[src/rtl/uart_rx_gen2.sv]
// UART receiver: 3-sample majority per bit, optional parity, one or two stop bits.
// Optional break detection (all-zero frame) when UART_RX_BREAK_DETECT_EN is defined.
module uart_rx_gen2 #(
    parameter int DATA_WIDTH     = 8,
    parameter int PRESCALE_WIDTH = 6
) (
    input  logic                      CLK,
    input  logic                      RST,
    input  logic                      RX_IN,
    input  logic                      PAR_EN,
    input  logic                      PAR_TYP,
    input  logic                      STOP2,
    input  logic [PRESCALE_WIDTH-1:0] PRESCALE,
    output logic [DATA_WIDTH-1:0]     P_DATA,
    output logic                      DATA_VALID,
    output logic                      PAR_ERR,
`ifdef UART_RX_BREAK_DETECT_EN
    output logic                      BREAK,
`endif
    output logic                      STOP_ERR
);

    localparam int BCW = (DATA_WIDTH > 1) ? $clog2(DATA_WIDTH) : 1;
    localparam logic [PRESCALE_WIDTH-1:0] P1 = PRESCALE_WIDTH'(1);

    typedef enum logic [2:0] {
        IDLE, START, DATA, PARITY, STOP, STOP_2
`ifdef UART_RX_BREAK_DETECT_EN
        , BRK_WAIT
`endif
    } state_t;

    state_t                    state;
    logic [PRESCALE_WIDTH-1:0] edge_cnt;
    logic [PRESCALE_WIDTH-1:0] ps_q;
    logic [BCW-1:0]            bit_cnt;
    logic [DATA_WIDTH-1:0]     shreg;
    logic [2:0]                smp;
    logic                      par_en_q;
    logic                      par_typ_q;
    logic                      stop2_q;
    logic                      par_err_q;
    logic                      stop_err_q;
    logic                      par_bit_q;
    logic                      zero_q;

    logic [PRESCALE_WIDTH-1:0] half;
    logic                      maj;
    logic                      bit_end;
    logic                      is_smp;
    logic                      counting;
    logic                      zero_frame;
    logic                      fin_pe;
    logic                      fin_se;

    always_comb begin
        half     = ps_q >> 1;
        maj      = (smp[0] & smp[1]) | (smp[0] & smp[2]) | (smp[1] & smp[2]);
        bit_end  = (edge_cnt == (ps_q - P1));
        is_smp   = (edge_cnt == (half - P1)) || (edge_cnt == half) || (edge_cnt == (half + P1));
        counting = (state == START) || (state == DATA) || (state == PARITY) ||
                   (state == STOP) || (state == STOP_2);
        // Only meaningful while in STOP: data, parity and first stop bit all 0.
        zero_frame = (shreg == '0) && (!par_en_q || !par_bit_q) && !maj;
        // A line-held-low frame is reported as a stop error only, never as parity.
        fin_pe = par_err_q & ~((state == STOP) ? zero_frame : zero_q);
        fin_se = !maj | ((state == STOP_2) & stop_err_q);
    end

    always_ff @(posedge CLK or posedge RST) begin
        if (RST) begin
            state      <= IDLE;
            edge_cnt   <= '0;
            ps_q       <= '0;
            bit_cnt    <= '0;
            shreg      <= '0;
            smp        <= '0;
            par_en_q   <= 1'b0;
            par_typ_q  <= 1'b0;
            stop2_q    <= 1'b0;
            par_err_q  <= 1'b0;
            stop_err_q <= 1'b0;
            par_bit_q  <= 1'b0;
            zero_q     <= 1'b0;
            P_DATA     <= '0;
            DATA_VALID <= 1'b0;
            PAR_ERR    <= 1'b0;
            STOP_ERR   <= 1'b0;
`ifdef UART_RX_BREAK_DETECT_EN
            BREAK      <= 1'b0;
`endif
        end else begin
            DATA_VALID <= 1'b0;
            PAR_ERR    <= 1'b0;
            STOP_ERR   <= 1'b0;
`ifdef UART_RX_BREAK_DETECT_EN
            BREAK      <= 1'b0;
`endif
            if (counting) begin
                edge_cnt <= bit_end ? '0 : edge_cnt + P1;
                if (is_smp)
                    smp <= {smp[1:0], RX_IN};
            end

            case (state)
                IDLE: begin
                    if (!RX_IN) begin
                        state      <= START;
                        edge_cnt   <= '0;
                        bit_cnt    <= '0;
                        par_en_q   <= PAR_EN;
                        par_typ_q  <= PAR_TYP;
                        stop2_q    <= STOP2;
                        ps_q       <= PRESCALE;
                        par_err_q  <= 1'b0;
                        stop_err_q <= 1'b0;
                        par_bit_q  <= 1'b0;
                        zero_q     <= 1'b0;
                    end
                end
                START: begin
                    if (bit_end)
                        state <= maj ? IDLE : DATA;
                end
                DATA: begin
                    if (bit_end) begin
                        shreg   <= {maj, shreg[DATA_WIDTH-1:1]};
                        bit_cnt <= bit_cnt + BCW'(1);
                        if (bit_cnt == BCW'(DATA_WIDTH - 1))
                            state <= par_en_q ? PARITY : STOP;
                    end
                end
                PARITY: begin
                    if (bit_end) begin
                        par_bit_q <= maj;
                        par_err_q <= (maj != ((^shreg) ^ par_typ_q));
                        state     <= STOP;
                    end
                end
                STOP: begin
                    if (bit_end) begin
`ifdef UART_RX_BREAK_DETECT_EN
                        if (zero_frame) begin
                            BREAK    <= 1'b1;
                            STOP_ERR <= 1'b1;
                            state    <= BRK_WAIT;
                        end else
`endif
                        if (stop2_q) begin
                            stop_err_q <= !maj;
                            zero_q     <= zero_frame;
                            state      <= STOP_2;
                        end else begin
                            if (!fin_pe && !fin_se) begin
                                P_DATA     <= shreg;
                                DATA_VALID <= 1'b1;
                            end else begin
                                PAR_ERR  <= fin_pe;
                                STOP_ERR <= fin_se;
                            end
                            state <= IDLE;
                        end
                    end
                end
                STOP_2: begin
                    if (bit_end) begin
                        if (!fin_pe && !fin_se) begin
                            P_DATA     <= shreg;
                            DATA_VALID <= 1'b1;
                        end else begin
                            PAR_ERR  <= fin_pe;
                            STOP_ERR <= fin_se;
                        end
                        state <= IDLE;
                    end
                end
`ifdef UART_RX_BREAK_DETECT_EN
                BRK_WAIT: begin
                    if (RX_IN)
                        state <= IDLE;
                end
`endif
                default: state <= IDLE;
            endcase
        end
    end

endmodule

[config.mk]
export PLATFORM = ihp-sg13g2
export DESIGN_NAME = uart_rx_gen2
export DESIGN_NICKNAME = d
export VERILOG_FILES = /design/src/rtl/uart_rx_gen2.sv
export SDC_FILE = /design/constraint.sdc
export NUM_CORES = 1
export LEC_CHECK = 0
export ABC_CLOCK_PERIOD_IN_PS = 1500
export BUFFER_PORTS_ARGS = -buffer_cell sg13g2_buf_2
export CORE_ASPECT_RATIO = 0.7
export CORE_MARGIN = 20
export CORE_UTILIZATION = 54
export DETAILED_ROUTE_END_ITERATION = 10
export HOLD_SLACK_MARGIN = 0.08
export MAX_ROUTING_LAYER = Metal4
export PLACE_DENSITY = 0.78
export SLEW_MARGIN = 10
export SYNTH_ARGS = -nofsm -noshare
export SYNTH_HDL_FRONTEND = slang
export SYNTH_SLANG_ARGS = --single-unit
export TNS_END_PERCENT = 10
[constraint.sdc]
create_clock -name CLK -period 1.5 [get_ports CLK]
set_input_delay 0.075 -clock CLK [delete_from_list [all_inputs] [get_ports CLK]]
set_output_delay 0.075 -clock CLK [all_outputs]
set_load 0.01 [all_outputs]
After elaboration in Yosys (flattened, before gate mapping)
Cells that the tools add are included.

Register bits after elaboration: 47. Bits in latches: 0. Bits in writable memories: 0. Memory bits (read-only): 0. Input bits: 12. Word-level logic and storage cells: 133. Memories kept: 0.

Add/sub/neg operators: 5. Multiply operators: 0. Divide/modulo/power cells: 0. Order comparisons: 0. Equal/unequal tests: 20. Shift operators: 0. Muxes and demuxes: 50. Bitwise logic cells: 11. Reductions and logical operators: 30.

Operator list (number): $mux W3 (11); $mux W8 (4); $mux W6 (4); $mux W1 (20); $eq A6 B6 Y1 (3); $pmux W3 S6 (1); $ne A2 B2 Y1 const B (8); $pmux W8 S2 (1); $pmux W1 S2 (7); $eq A3 B3 Y1 const B (3); $logic_not A8 Y1 (1); $reduce_and A4 Y1 (2); $reduce_bool A2 Y1 (4); $reduce_xor A8 Y1 (1); $logic_or A1 B1 Y1 (7); $reduce_and A7 Y1 (1); $add A5 B1 Y6 const B (1); $add A6 B1 Y6 const B (1); $eq A3 B2 Y1 const B (2); $eq A6 B5 Y1 (1); $pmux W3 S2 (1); $reduce_and A2 Y1 (3); $reduce_and A3 Y1 (2); $sub A5 B1 Y6 const B (1); other kinds (13) (26).

Depth between registers and ports, before layout
Gate-level depths: netlist (run 1).

Depth in word-level cells: 14. Mapped depth: 9. Mapped depth without buffers: 6.

Least setup slack after synthesis (run 1)
No wires, ideal clock.

Path type: flip-flop to flip-flop. Start point: register ps_q[2]. End point: register shreg[4]. Library setup time: 0.122 ns. Data arrival time: 1.333 ns. Required time: 1.378 ns. Slack: 0.045 ns. Cell stages (with the launch flop): 7. Path buffers: 1. Period minus slack after synthesis: 1.455 ns. Cell sequence: dfrbpq_1 > buf_16 > nor4_2 > xnor2_1 > nand4_1 > nor3_2 > mux2_1.

Word-level cells in the longest chain between the ends: 3.

Ends and longest elaborated chain: from (decl) (RTL line 35) `logic [PRESCALE_WIDTH-1:0] ps_q;`; from (signal assigned) (RTL line 74) `ps_q <= '0;`; from (signal assigned) (RTL line 114) `ps_q <= PRESCALE;`; $sub A6 B1 Y6 (RTL line 59) `bit_end = (edge_cnt == (ps_q - P1));`; $eq A6 B6 Y1 (RTL line 59); $reduce_and A2 Y1 (no source line); to (signal assigned) (RTL line 127) `shreg <= {maj, shreg[DATA_WIDTH-1:1]};`; to (decl) (RTL line 37) `logic [DATA_WIDTH-1:0] shreg;`.

No other way between the ends. A chain may end at the register's enable or synchronous reset.

Worst setup path in the final report (run 1)
Start point: register ps_q[0]. End point: register shreg[6].

Same word-level chain as after synthesis.

==> reports/results.ini, run 1 <==
[timing]
worst_pin_slew_ps=278
drv_fanout=0
fin_worst_skew_ps=6.93
min_period_ps=1430
setup_viol=0
relSlewSlack=0.889
rsz0062_at_grt=true
hold_violations=0
maxSlewViolCount=0
setup_ws_ps=71.7
fin_crit_sh=0.952
fmax_mhz=700

[clocking]
cts-root-buf=buf_4
clock_sinks=47
worstSkewPairLatency_ps=240
tritoncts=done
cts_buffers=9
clkTransAtPathRegs_ps=40
clk_path_buf_depth=2
htree_levels=3

[power]
leakage_nw=222
peakVddDrop_v=0.00307
powerDensity_mw_per_mm2=395

[status]
status=completed

[yosys]
synth_cells=273
synth-seq-cells=47
syn_area_mm2=0.00485
synth_seq_area_share=0.475
synth_warnings=1
netlist-cell-type-count=32
synth_area_per_cell_um2=17.8
synthesis.nets=285

[job]
maxCapViolCount=0

[die]
die_width_um=153
die_area_mm2=0.0183
io_pins=23
tap_cells=0
fp.dieH_um=119
core.rowCount=20
coreArea_mm2=0.00853
start_util=0.569

[grt]
grt_max_degree=9
track_usage=0.0902
antenna_found_initial=0
grt_pass1_wl_um=13500
grt-ovfl-total=0
grt_pass1_vias=2224

[cells_and_area]
area_delta_synth_final_pct=13.8
drive_above_1_share=0.137
finalNonFillerCells=343
nets=356
antennaDiodeCount=0

[setup_path]
timing.critical_path.from_type=register
worstSetupPathType=register to register
cp_max_fo=8
crit_arrival_ps=1550
worstPathRequired_ps=1620
cp-end-kind=register
worst_r2r_path_depth=8

[placed_design]
numPortBuffers=22
dp_hpwl_um=6470
dp_cells=314
gp_congestion=0.608
dp_slack_ps=-4.64

[detailed_routing]
via_per_inst=6.32
post_drt_wl_per_cell_um=25.0
drc=0
num_vias=2167
ant_nets=0
drtIter0Drc=130
routed_wl_um=8570
drtPass1Iterations=4

[min_path]
worstHoldPathType=input pin to async pin

[registers in the layout, summed over array words and instances, names as in the netlist, 3 cells and up]
name and cells:
P_DATA 8, bit_cnt 3, edge_cnt 6, ps_q 6, shreg 8, smp 3
state 3
[metrics by stage]
step / setup TNS, ps / hold WS (ps) / utilization / cell area (µm²) / power, mW
final: 0 / 170 / 0.648 / 5520 / 2.18
after global routing: -437 / 172 / 0.648 / 5520 / 2.23
after CTS: 0 / 161 / 0.636 / 5420 / 2.19
after detailed placement: -4.64 / 247 / 0.601 / 5120 / 1.70
after global placement: 0 / 241 / 0.601 / 5120 / 1.70
after floorplan: 0 / 171 / - / 4850 / 1.68
[Yosys cell counts]
| cell type | number | area share |
|---|---|---|
| dfrbpq_1 | 47 | 0.47 |
| nor4_2 | 1 | 0.0045 |
| nor2_2 | 1 | 0.0022 |
| xnor2_1 | 16 | 0.048 |
| and4_1 | 3 | 0.0090 |
| nor3_2 | 2 | 0.0067 |
| nor3_1 | 6 | 0.011 |
| inv_1 | 14 | 0.016 |
| a21o_1 | 4 | 0.010 |
| a21oi_1 | 12 | 0.022 |
| nand2b_1 | 7 | 0.013 |
| mux2_1 | 31 | 0.12 |
| o21ai_1 | 17 | 0.032 |
| buf_8 | 1 | 0.0049 |
| buf_4 | 3 | 0.0090 |
| nor4_1 | 7 | 0.016 |
| xor2_1 | 9 | 0.027 |
| and3_1 | 4 | 0.010 |
| nor2_1 | 19 | 0.028 |
| a22oi_1 | 2 | 0.0045 |
| mux2_2 | 1 | 0.0041 |
| buf_1 | 5 | 0.0075 |
| nand4_1 | 10 | 0.022 |
| and2_1 | 7 | 0.013 |
| nand2_1 | 16 | 0.024 |
| nand3b_1 | 2 | 0.0052 |
| nand3_1 | 11 | 0.021 |
| buf_2 | 2 | 0.0037 |
| or2_1 | 1 | 0.0019 |
| nor2b_1 | 9 | 0.017 |
| buf_16 | 1 | 0.0093 |
| or4_1 | 2 | 0.0060 |
[layout make-up]
type                    count  area (µm²)
fillers                   415        3000
clock buffers               9         131
inverters                  14        76.2
flip-flops and latches     47        2310
clock inverters             1        5.44
multi-input cells         200        2330
repair buffers             72         675
[cells in the final DEF, fill, tap and decap left out, types with 2 or more instances in the layout]
cell,netlist,layout
or4_1,2,2
a21oi_1,12,12
a22oi_1,2,2
and3_1,4,4
nand2_1,16,16
a21o_1,4,4
o21ai_1,17,17
nand2b_1,7,7
dfrbpq_1,47,45
nand4_1,10,10
dfrbpq_2,0,2
dlygate4sd3_1,0,10
nor4_1,7,5
nor2_1,19,19
buf_4,3,11
nor4_2,1,3
buf_1,5,34
nor3_1,6,6
and4_1,3,2
nand3b_1,2,2
nand3_1,11,11
buf_2,2,26
nor3_2,2,2
xnor2_1,16,16
xor2_1,9,9
nor2b_1,9,9
inv_1,14,15
mux2_1,31,31
and2_1,7,7
[routing by layer]
metal / up-vias / GRT usage / routed length, µm
Metal3: 44 / 0.114 / 4120
Metal1: 1126 / - / -
Metal5: - / - / 0
Metal2: 997 / 0.149 / 4290
Metal4: 0 / 0 / 157
[critical path, stage by stage, from the launching register on]
cell and delay (ps):
dfrbpq_1 240, nor3_2 150, xnor2_1 150, nand4_1 130, buf_4 110, buf_1 100, nor3_2 100, buf_2 150
mux2_1 180
[path summary, 6_finish.rpt]
path                       slack, ps                      to                    from
setup / recovery                  70    shreg[6]$_DFFE_PP0P_     ps_q[0]$_DFFE_PP0P_
hold / removal                   170   P_DATA[3]$_DFFE_PP0P_                     RST
setup reg to reg                  70    shreg[6]$_DFFE_PP0P_     ps_q[0]$_DFFE_PP0P_
hold reg to reg                  310  stop_err_q$_DFFE_PP0P_  stop_err_q$_DFFE_PP0P_
max in group asynchronous        860      STOP_ERR$_DFF_PP0_                     RST
min in group CLK                 310  stop_err_q$_DFFE_PP0P_  stop_err_q$_DFFE_PP0P_
[repair_timing]
action                                 in CTS  in global routing
endpoints found under the hold margin      10                  0
setup buffers                               0                  9
setup endpoints to repair                  11                 30
pin swaps                                   2                  8
gates resized for setup                     1                  5
gates cloned                                0                  0
hold buffers                               10                  0
[where the power goes]
part	total (mW)	switching [mW]	internal (mW)
Sequential	1.65	0	1.65
Clock	0.489	0.266	0.222
Combinational	0.0471	0.0224	0.0247
[cells by family (layout without fill, tap and decap cells)]
logic type,after synthesis,count (layout),synth area share
and+or+nand+nor,108,108,0.211
buffers and inverters,26,96,0.0501
xor gates and xnor gates,25,25,0.0748
muxes,32,32,0.120
AOI/OAI and AO/OA,35,35,0.0692
DFF,47,47,0.475
(Power assumes the default switching activity.)
==> run 2: changes to the inputs <==
Settings changed: RECOVER_POWER set to 50.
==> reports/results.ini, run 2 (synthesized netlist as in run 1, its figures left out) <==
[die]
core.rowCount=20  ; unchanged
fp.dieH_um=119  ; unchanged
io_pins=23  ; unchanged
tap_cells=0  ; unchanged
start_util=0.569  ; unchanged
coreArea_mm2=0.00853  ; unchanged
die_area_mm2=0.0183  ; unchanged
die_width_um=153  ; unchanged

[clocking]
htree_levels=3  ; unchanged
clock_sinks=47  ; unchanged
tritoncts=done
cts_buffers=9  ; unchanged
clkTransAtPathRegs_ps=40  ; about the same
cts-root-buf=buf_4
worstSkewPairLatency_ps=240  ; about the same
clk_path_buf_depth=2  ; unchanged

[detailed_routing]
num_vias=2160  ; -0.32%
drc=0  ; unchanged
drtPass1Iterations=4  ; unchanged
drtIter0Drc=127  ; -2.3%
post_drt_wl_per_cell_um=24.9  ; -0.46%
routed_wl_um=8530  ; -0.46%
via_per_inst=6.30  ; -0.32%
ant_nets=0  ; unchanged

[cells_and_area]
antennaDiodeCount=0  ; unchanged
nets=356  ; unchanged
area_delta_synth_final_pct=13.4
largestRegisters=P_DATA: 8 flops, shreg: 8 flops
final_util=0.645  ; -0.00234
fill_cells=419  ; +0.96%
drive_above_1_share=0.105  ; -0.0321
multi_input_area_mm2=0.00233  ; unchanged
most-common-layout-cells=dfrbpq_1 (45), buf_1 (45), mux2_1 (31)
seqCellArea_mm2=0.00231  ; unchanged

[timing]
rsz0062_at_grt=true
relSlewSlack=0.897  ; +0.00783
worst_pin_slew_ps=259  ; -19.6 ps
setup_viol=0  ; unchanged
tns_ps=0  ; unchanged
min_period_ps=1430  ; +0.538 ps
fin_crit_sh=0.953  ; about the same
fin_worst_skew_ps=7.18  ; +0.256 ps
hold_violations=0  ; unchanged
drv_fanout=0  ; unchanged
fmax_mhz=700  ; about the same
maxSlewViolCount=0  ; unchanged

[grt]
grt-ovfl-total=0  ; unchanged
antenna_found_initial=0  ; unchanged
grt_pass1_wl_um=13500  ; unchanged
track_usage=0.0902  ; unchanged
grt_pass1_vias=2224  ; unchanged
grt_max_degree=9  ; unchanged

[power]
powerDensity_mw_per_mm2=396  ; +0.21%
peakVddDrop_v=0.00317  ; +3.1%
leakage_nw=222  ; -0.25%

[job]
maxCapViolCount=0  ; unchanged

[setup_path]
worstPathRequired_ps=1610  ; about the same
cp-end-kind=register
timing.critical_path.from_type=register
worstSetupPathType=register to register
crit_arrival_ps=1540  ; about the same
r2r_slack_ps=70  ; about the same
cp_max_fo=8  ; unchanged

[placed_design]
dp_hpwl_um=6470  ; unchanged
numPortBuffers=22  ; unchanged
gp_congestion=0.608  ; unchanged

[min_path]
worstHoldPathType=input pin to async pin

[status]
status=completed

## run 2: cell count changes in the layout (fill, tap and decap cells not counted)
cell,change
buf_2,-11
buf_1,+11
## run 2: repair_timing
item / 4_1_cts / 5_1_grt
setup endpoints to repair: 11 / 30
resized for setup: 1 / 5
hold buffers: 10 / 0
endpoints found under the hold margin: 10 / 0
pin swaps: 2 / 8
setup buffers: 0 / 9
## run 2: power breakdown
| part | total (mW) | switching [mW] | internal (mW) |
|---|---|---|---|
| registers | 1.65 | 0 | 1.65 |
| logic | 0.0465 | 0.0221 | 0.0244 |
| clock network | 0.486 | 0.264 | 0.222 |
## run 2: layout make-up
cell class,instances,area share
Multi-Input combinational cell,200,0.423
Inverter,14,0.0138
Timing Repair Buffer,72,0.119
Clock inverter,1,0.000989
Clock buffer,9,0.0237
Sequential cell,47,0.419
## run 2: worst max-delay path, cell delays in order (launching register included)
cell	delay [ps]
dfrbpq_1	230
nor3_2	150
a21o_1	160
nand4_1	110
buf_4	110
nor2_2	80
nand4_1	150
buf_4	150
mux2_1	150
## run 2: layer usage
metal	track usage	vias to the layer above	part of all wire	wire length, µm
Metal1	-	1124	-	-
Metal2	0.149	981	0.49	4200
Metal3	0.114	55	0.48	4110
Metal4	0	0	0.025	217
Metal5	-	-	0	0
## run 2: final timing paths
| kind | start | end | cells past startpoint |
|---|---|---|---|
| max in group asynchronous | RST | STOP_ERR$_DFF_PP0_ | 4 |
| max reg2reg | ps_q[0]$_DFFE_PP0P_ | P_DATA[5]$_DFFE_PP0P_ | 8 |
| min in group CLK | stop_err_q$_DFFE_PP0P_ | stop_err_q$_DFFE_PP0P_ | 2 |
| min reg2reg | stop_err_q$_DFFE_PP0P_ | stop_err_q$_DFFE_PP0P_ | 2 |
| max | ps_q[0]$_DFFE_PP0P_ | P_DATA[5]$_DFFE_PP0P_ | 8 |
| min | RST | P_DATA[3]$_DFFE_PP0P_ | 2 |
## run 2: per-stage QoR
step	hold WS [ps]	instances	setup WS (ps)	power, mW	instance area [µm²]
2_1_floorplan	171	273	44.8	1.68	4850
3_3_place_gp	241	314	95.3	1.70	5120
3_5_place_dp	247	314	-4.64	1.70	5120
4_1_cts	161	334	0.921	2.19	5420
5_1_grt	170	343	-40.1	2.23	5500
6_report	166	343	71.2	2.18	5500
==> run 3: changes to the inputs <==
Settings changed: CORE_UTILIZATION 54 to 37, PLACE_DENSITY 0.78 to 0.57.
==> reports/results.ini, run 3 (synthesized netlist as in run 1, its figures left out) <==
[cells_and_area]
area_delta_synth_final_pct=12.8
fill_cells=749  ; +79%
largestRegisters=P_DATA: 8 flops, shreg: 8 flops
nets=349  ; -2.0%
seqCellArea_mm2=0.00231  ; unchanged
finalNonFillerCells=336  ; -2.0%
antennaDiodeCount=0  ; unchanged
final_common_cell=dfrbpq_1
drive_above_1_share=0.128  ; +0.0230
most-common-layout-cells=dfrbpq_1 (45), mux2_1 (31), buf_1 (31)
multi_input_area_mm2=0.00233  ; unchanged

[timing]
hold_violations=0  ; unchanged
min_period_ps=1400  ; -28.8 ps
fmax_mhz=714  ; +2.1%
tns_ps=0  ; unchanged
setup_viol=0  ; unchanged
relSlewSlack=0.887  ; -0.00960
fin_crit_sh=0.933  ; -0.0192
fin_worst_skew_ps=8.13  ; +0.952 ps
drv_fanout=0  ; unchanged
worst_pin_slew_ps=283  ; +24.1 ps
maxSlewViolCount=0  ; unchanged

[clocking]
clkTransAtPathRegs_ps=50  ; about the same
cts-root-buf=buf_4
clk_path_buf_depth=2  ; unchanged
cts_buffers=9  ; unchanged
worstSkewPairLatency_ps=240  ; about the same
htree_levels=3  ; unchanged
clock_sinks=47  ; unchanged
tritoncts=done

[detailed_routing]
drtPass1Iterations=4  ; unchanged
ant_nets=0  ; unchanged
num_vias=2093  ; -3.1%
routed_wl_um=8420  ; -1.3%
post_drt_wl_per_cell_um=25.0  ; +0.74%
drtIter0Drc=74  ; -42%
via_per_inst=6.23  ; -1.1%
drc=0  ; unchanged

[job]
maxCapViolCount=0  ; unchanged

[grt]
track_usage=0.0705  ; -0.0197
grt_max_degree=9  ; unchanged
grt_pass1_vias=2326  ; +4.6%
grt_pass1_wl_um=13800  ; +2.0%
antenna_found_initial=0  ; unchanged
grt-ovfl-total=0  ; unchanged

[power]
switching_share=0.137  ; +0.00594
peakVddDrop_v=0.00537  ; +70%
combPwrFrac=0.021  ; about the same
clock_power_share=0.229  ; +0.006
leakage_nw=458  ; +110%
powerDensity_mw_per_mm2=401  ; +1.3%
p_switching_uw=301  ; +5.2%
pwr-share-seq=0.750  ; -0.006
total_power_mw=2.19  ; +0.67%
power.internal_mw=1.89  ; about the same

[placed_design]
dp_cells=313  ; -0.32%
dp_hpwl_um=6500  ; +0.46%
gp_congestion=0.582  ; -4.3%
numPortBuffers=22  ; unchanged

[die]
io_pins=23  ; unchanged
die_area_mm2=0.0240  ; +31%
coreArea_mm2=0.0124  ; +45%
tap_cells=0  ; unchanged
fp.dieH_um=136  ; +14%
start_util=0.392  ; -0.177
core.rowCount=24  ; +20%
die_width_um=177  ; +15%

[setup_path]
worstPathRequired_ps=1620  ; about the same
cp-end-kind=register
r2r_start=ps_q[0]$_DFFE_PP0P_
timing.critical_path.from_type=register
crit_arrival_ps=1520  ; -20 ps
cp_max_fo=8  ; unchanged
worstSetupPathType=register to register
critPathLaunch=ps_q[0]$_DFFE_PP0P_

[min_path]
worstHoldPathType=input pin to async pin

[status]
status=completed

## run 3: cell count changes in the layout (fill, tap and decap cells not counted), sizes merged
cell,previous run,this run
buf,71,64
## run 3: per-stage QoR
stage / worst slack, ps / util / instance area [µm²] / hold slack, ps
after global routing: -8.93 / 0.442 / 5470 / 106
after CTS: 24.6 / 0.440 / 5450 / 145
after detailed placement: 42.8 / 0.416 / 5150 / 249
after floorplan: 44.8 / - / 4850 / 171
after global placement: 47.2 / 0.416 / 5150 / 244
final: 100 / 0.442 / 5470 / 115
## run 3: power groups by stage
stage	registers [mW]	clock network [mW]	logic [mW]
5_1_grt	1.64	0.557	0.0511
3_3_place_gp	1.67	0	0.0357
4_1_cts	1.64	0.517	0.0516
3_5_place_dp	1.67	0	0.0359
6_report	1.65	0.502	0.0465
2_1_floorplan	1.67	0	0.0122
## run 3: path summary, 6_finish.rpt
path	end	slack (ps)	cells past startpoint
setup / recovery	shreg[5]$_DFFE_PP0P_	100	8
hold / removal	P_DATA[3]$_DFFE_PP0P_	120	2
setup reg to reg	shreg[5]$_DFFE_PP0P_	100	8
hold reg to reg	stop_err_q$_DFFE_PP0P_	320	2
max in group asynchronous	PAR_ERR$_DFF_PP0_	810	4
min in group CLK	stop_err_q$_DFFE_PP0P_	320	2
## run 3: cell type report
| type | instances | area share |
|---|---|---|
| Clock buffer | 9 | 0.0239 |
| Clock inverter | 1 | 0.000995 |
| Inverter | 14 | 0.0139 |
| Multi-Input combinational cell | 200 | 0.426 |
| Sequential cell | 47 | 0.422 |
| Timing Repair Buffer | 65 | 0.114 |
## run 3: timing repair
action	4_1_cts	5_1_grt
setup buffers	0	3
endpoints found under the setup margin	0	27
resized for setup	0	6
endpoints found under the hold margin	10	0
hold buffers	10	0
## run 3: metal layers
layer | routed length (µm) | vias up | share of wire | GRT usage
Metal5 | 0 | - | 0 | -
Metal4 | 115 | 0 | 0.014 | 0
Metal3 | 4470 | 30 | 0.53 | 0.0955
Metal2 | 3830 | 949 | 0.46 | 0.107
Metal1 | - | 1114 | - | -
## run 3: critical path, stage by stage, from the launching register on
cell and delay [ps]:
dfrbpq_1 230, nor3_2 140, a21o_1 150, nand4_1 120
buf_2 110, buf_1 120, nor3_2 110, buf_4 140
mux2_1 170
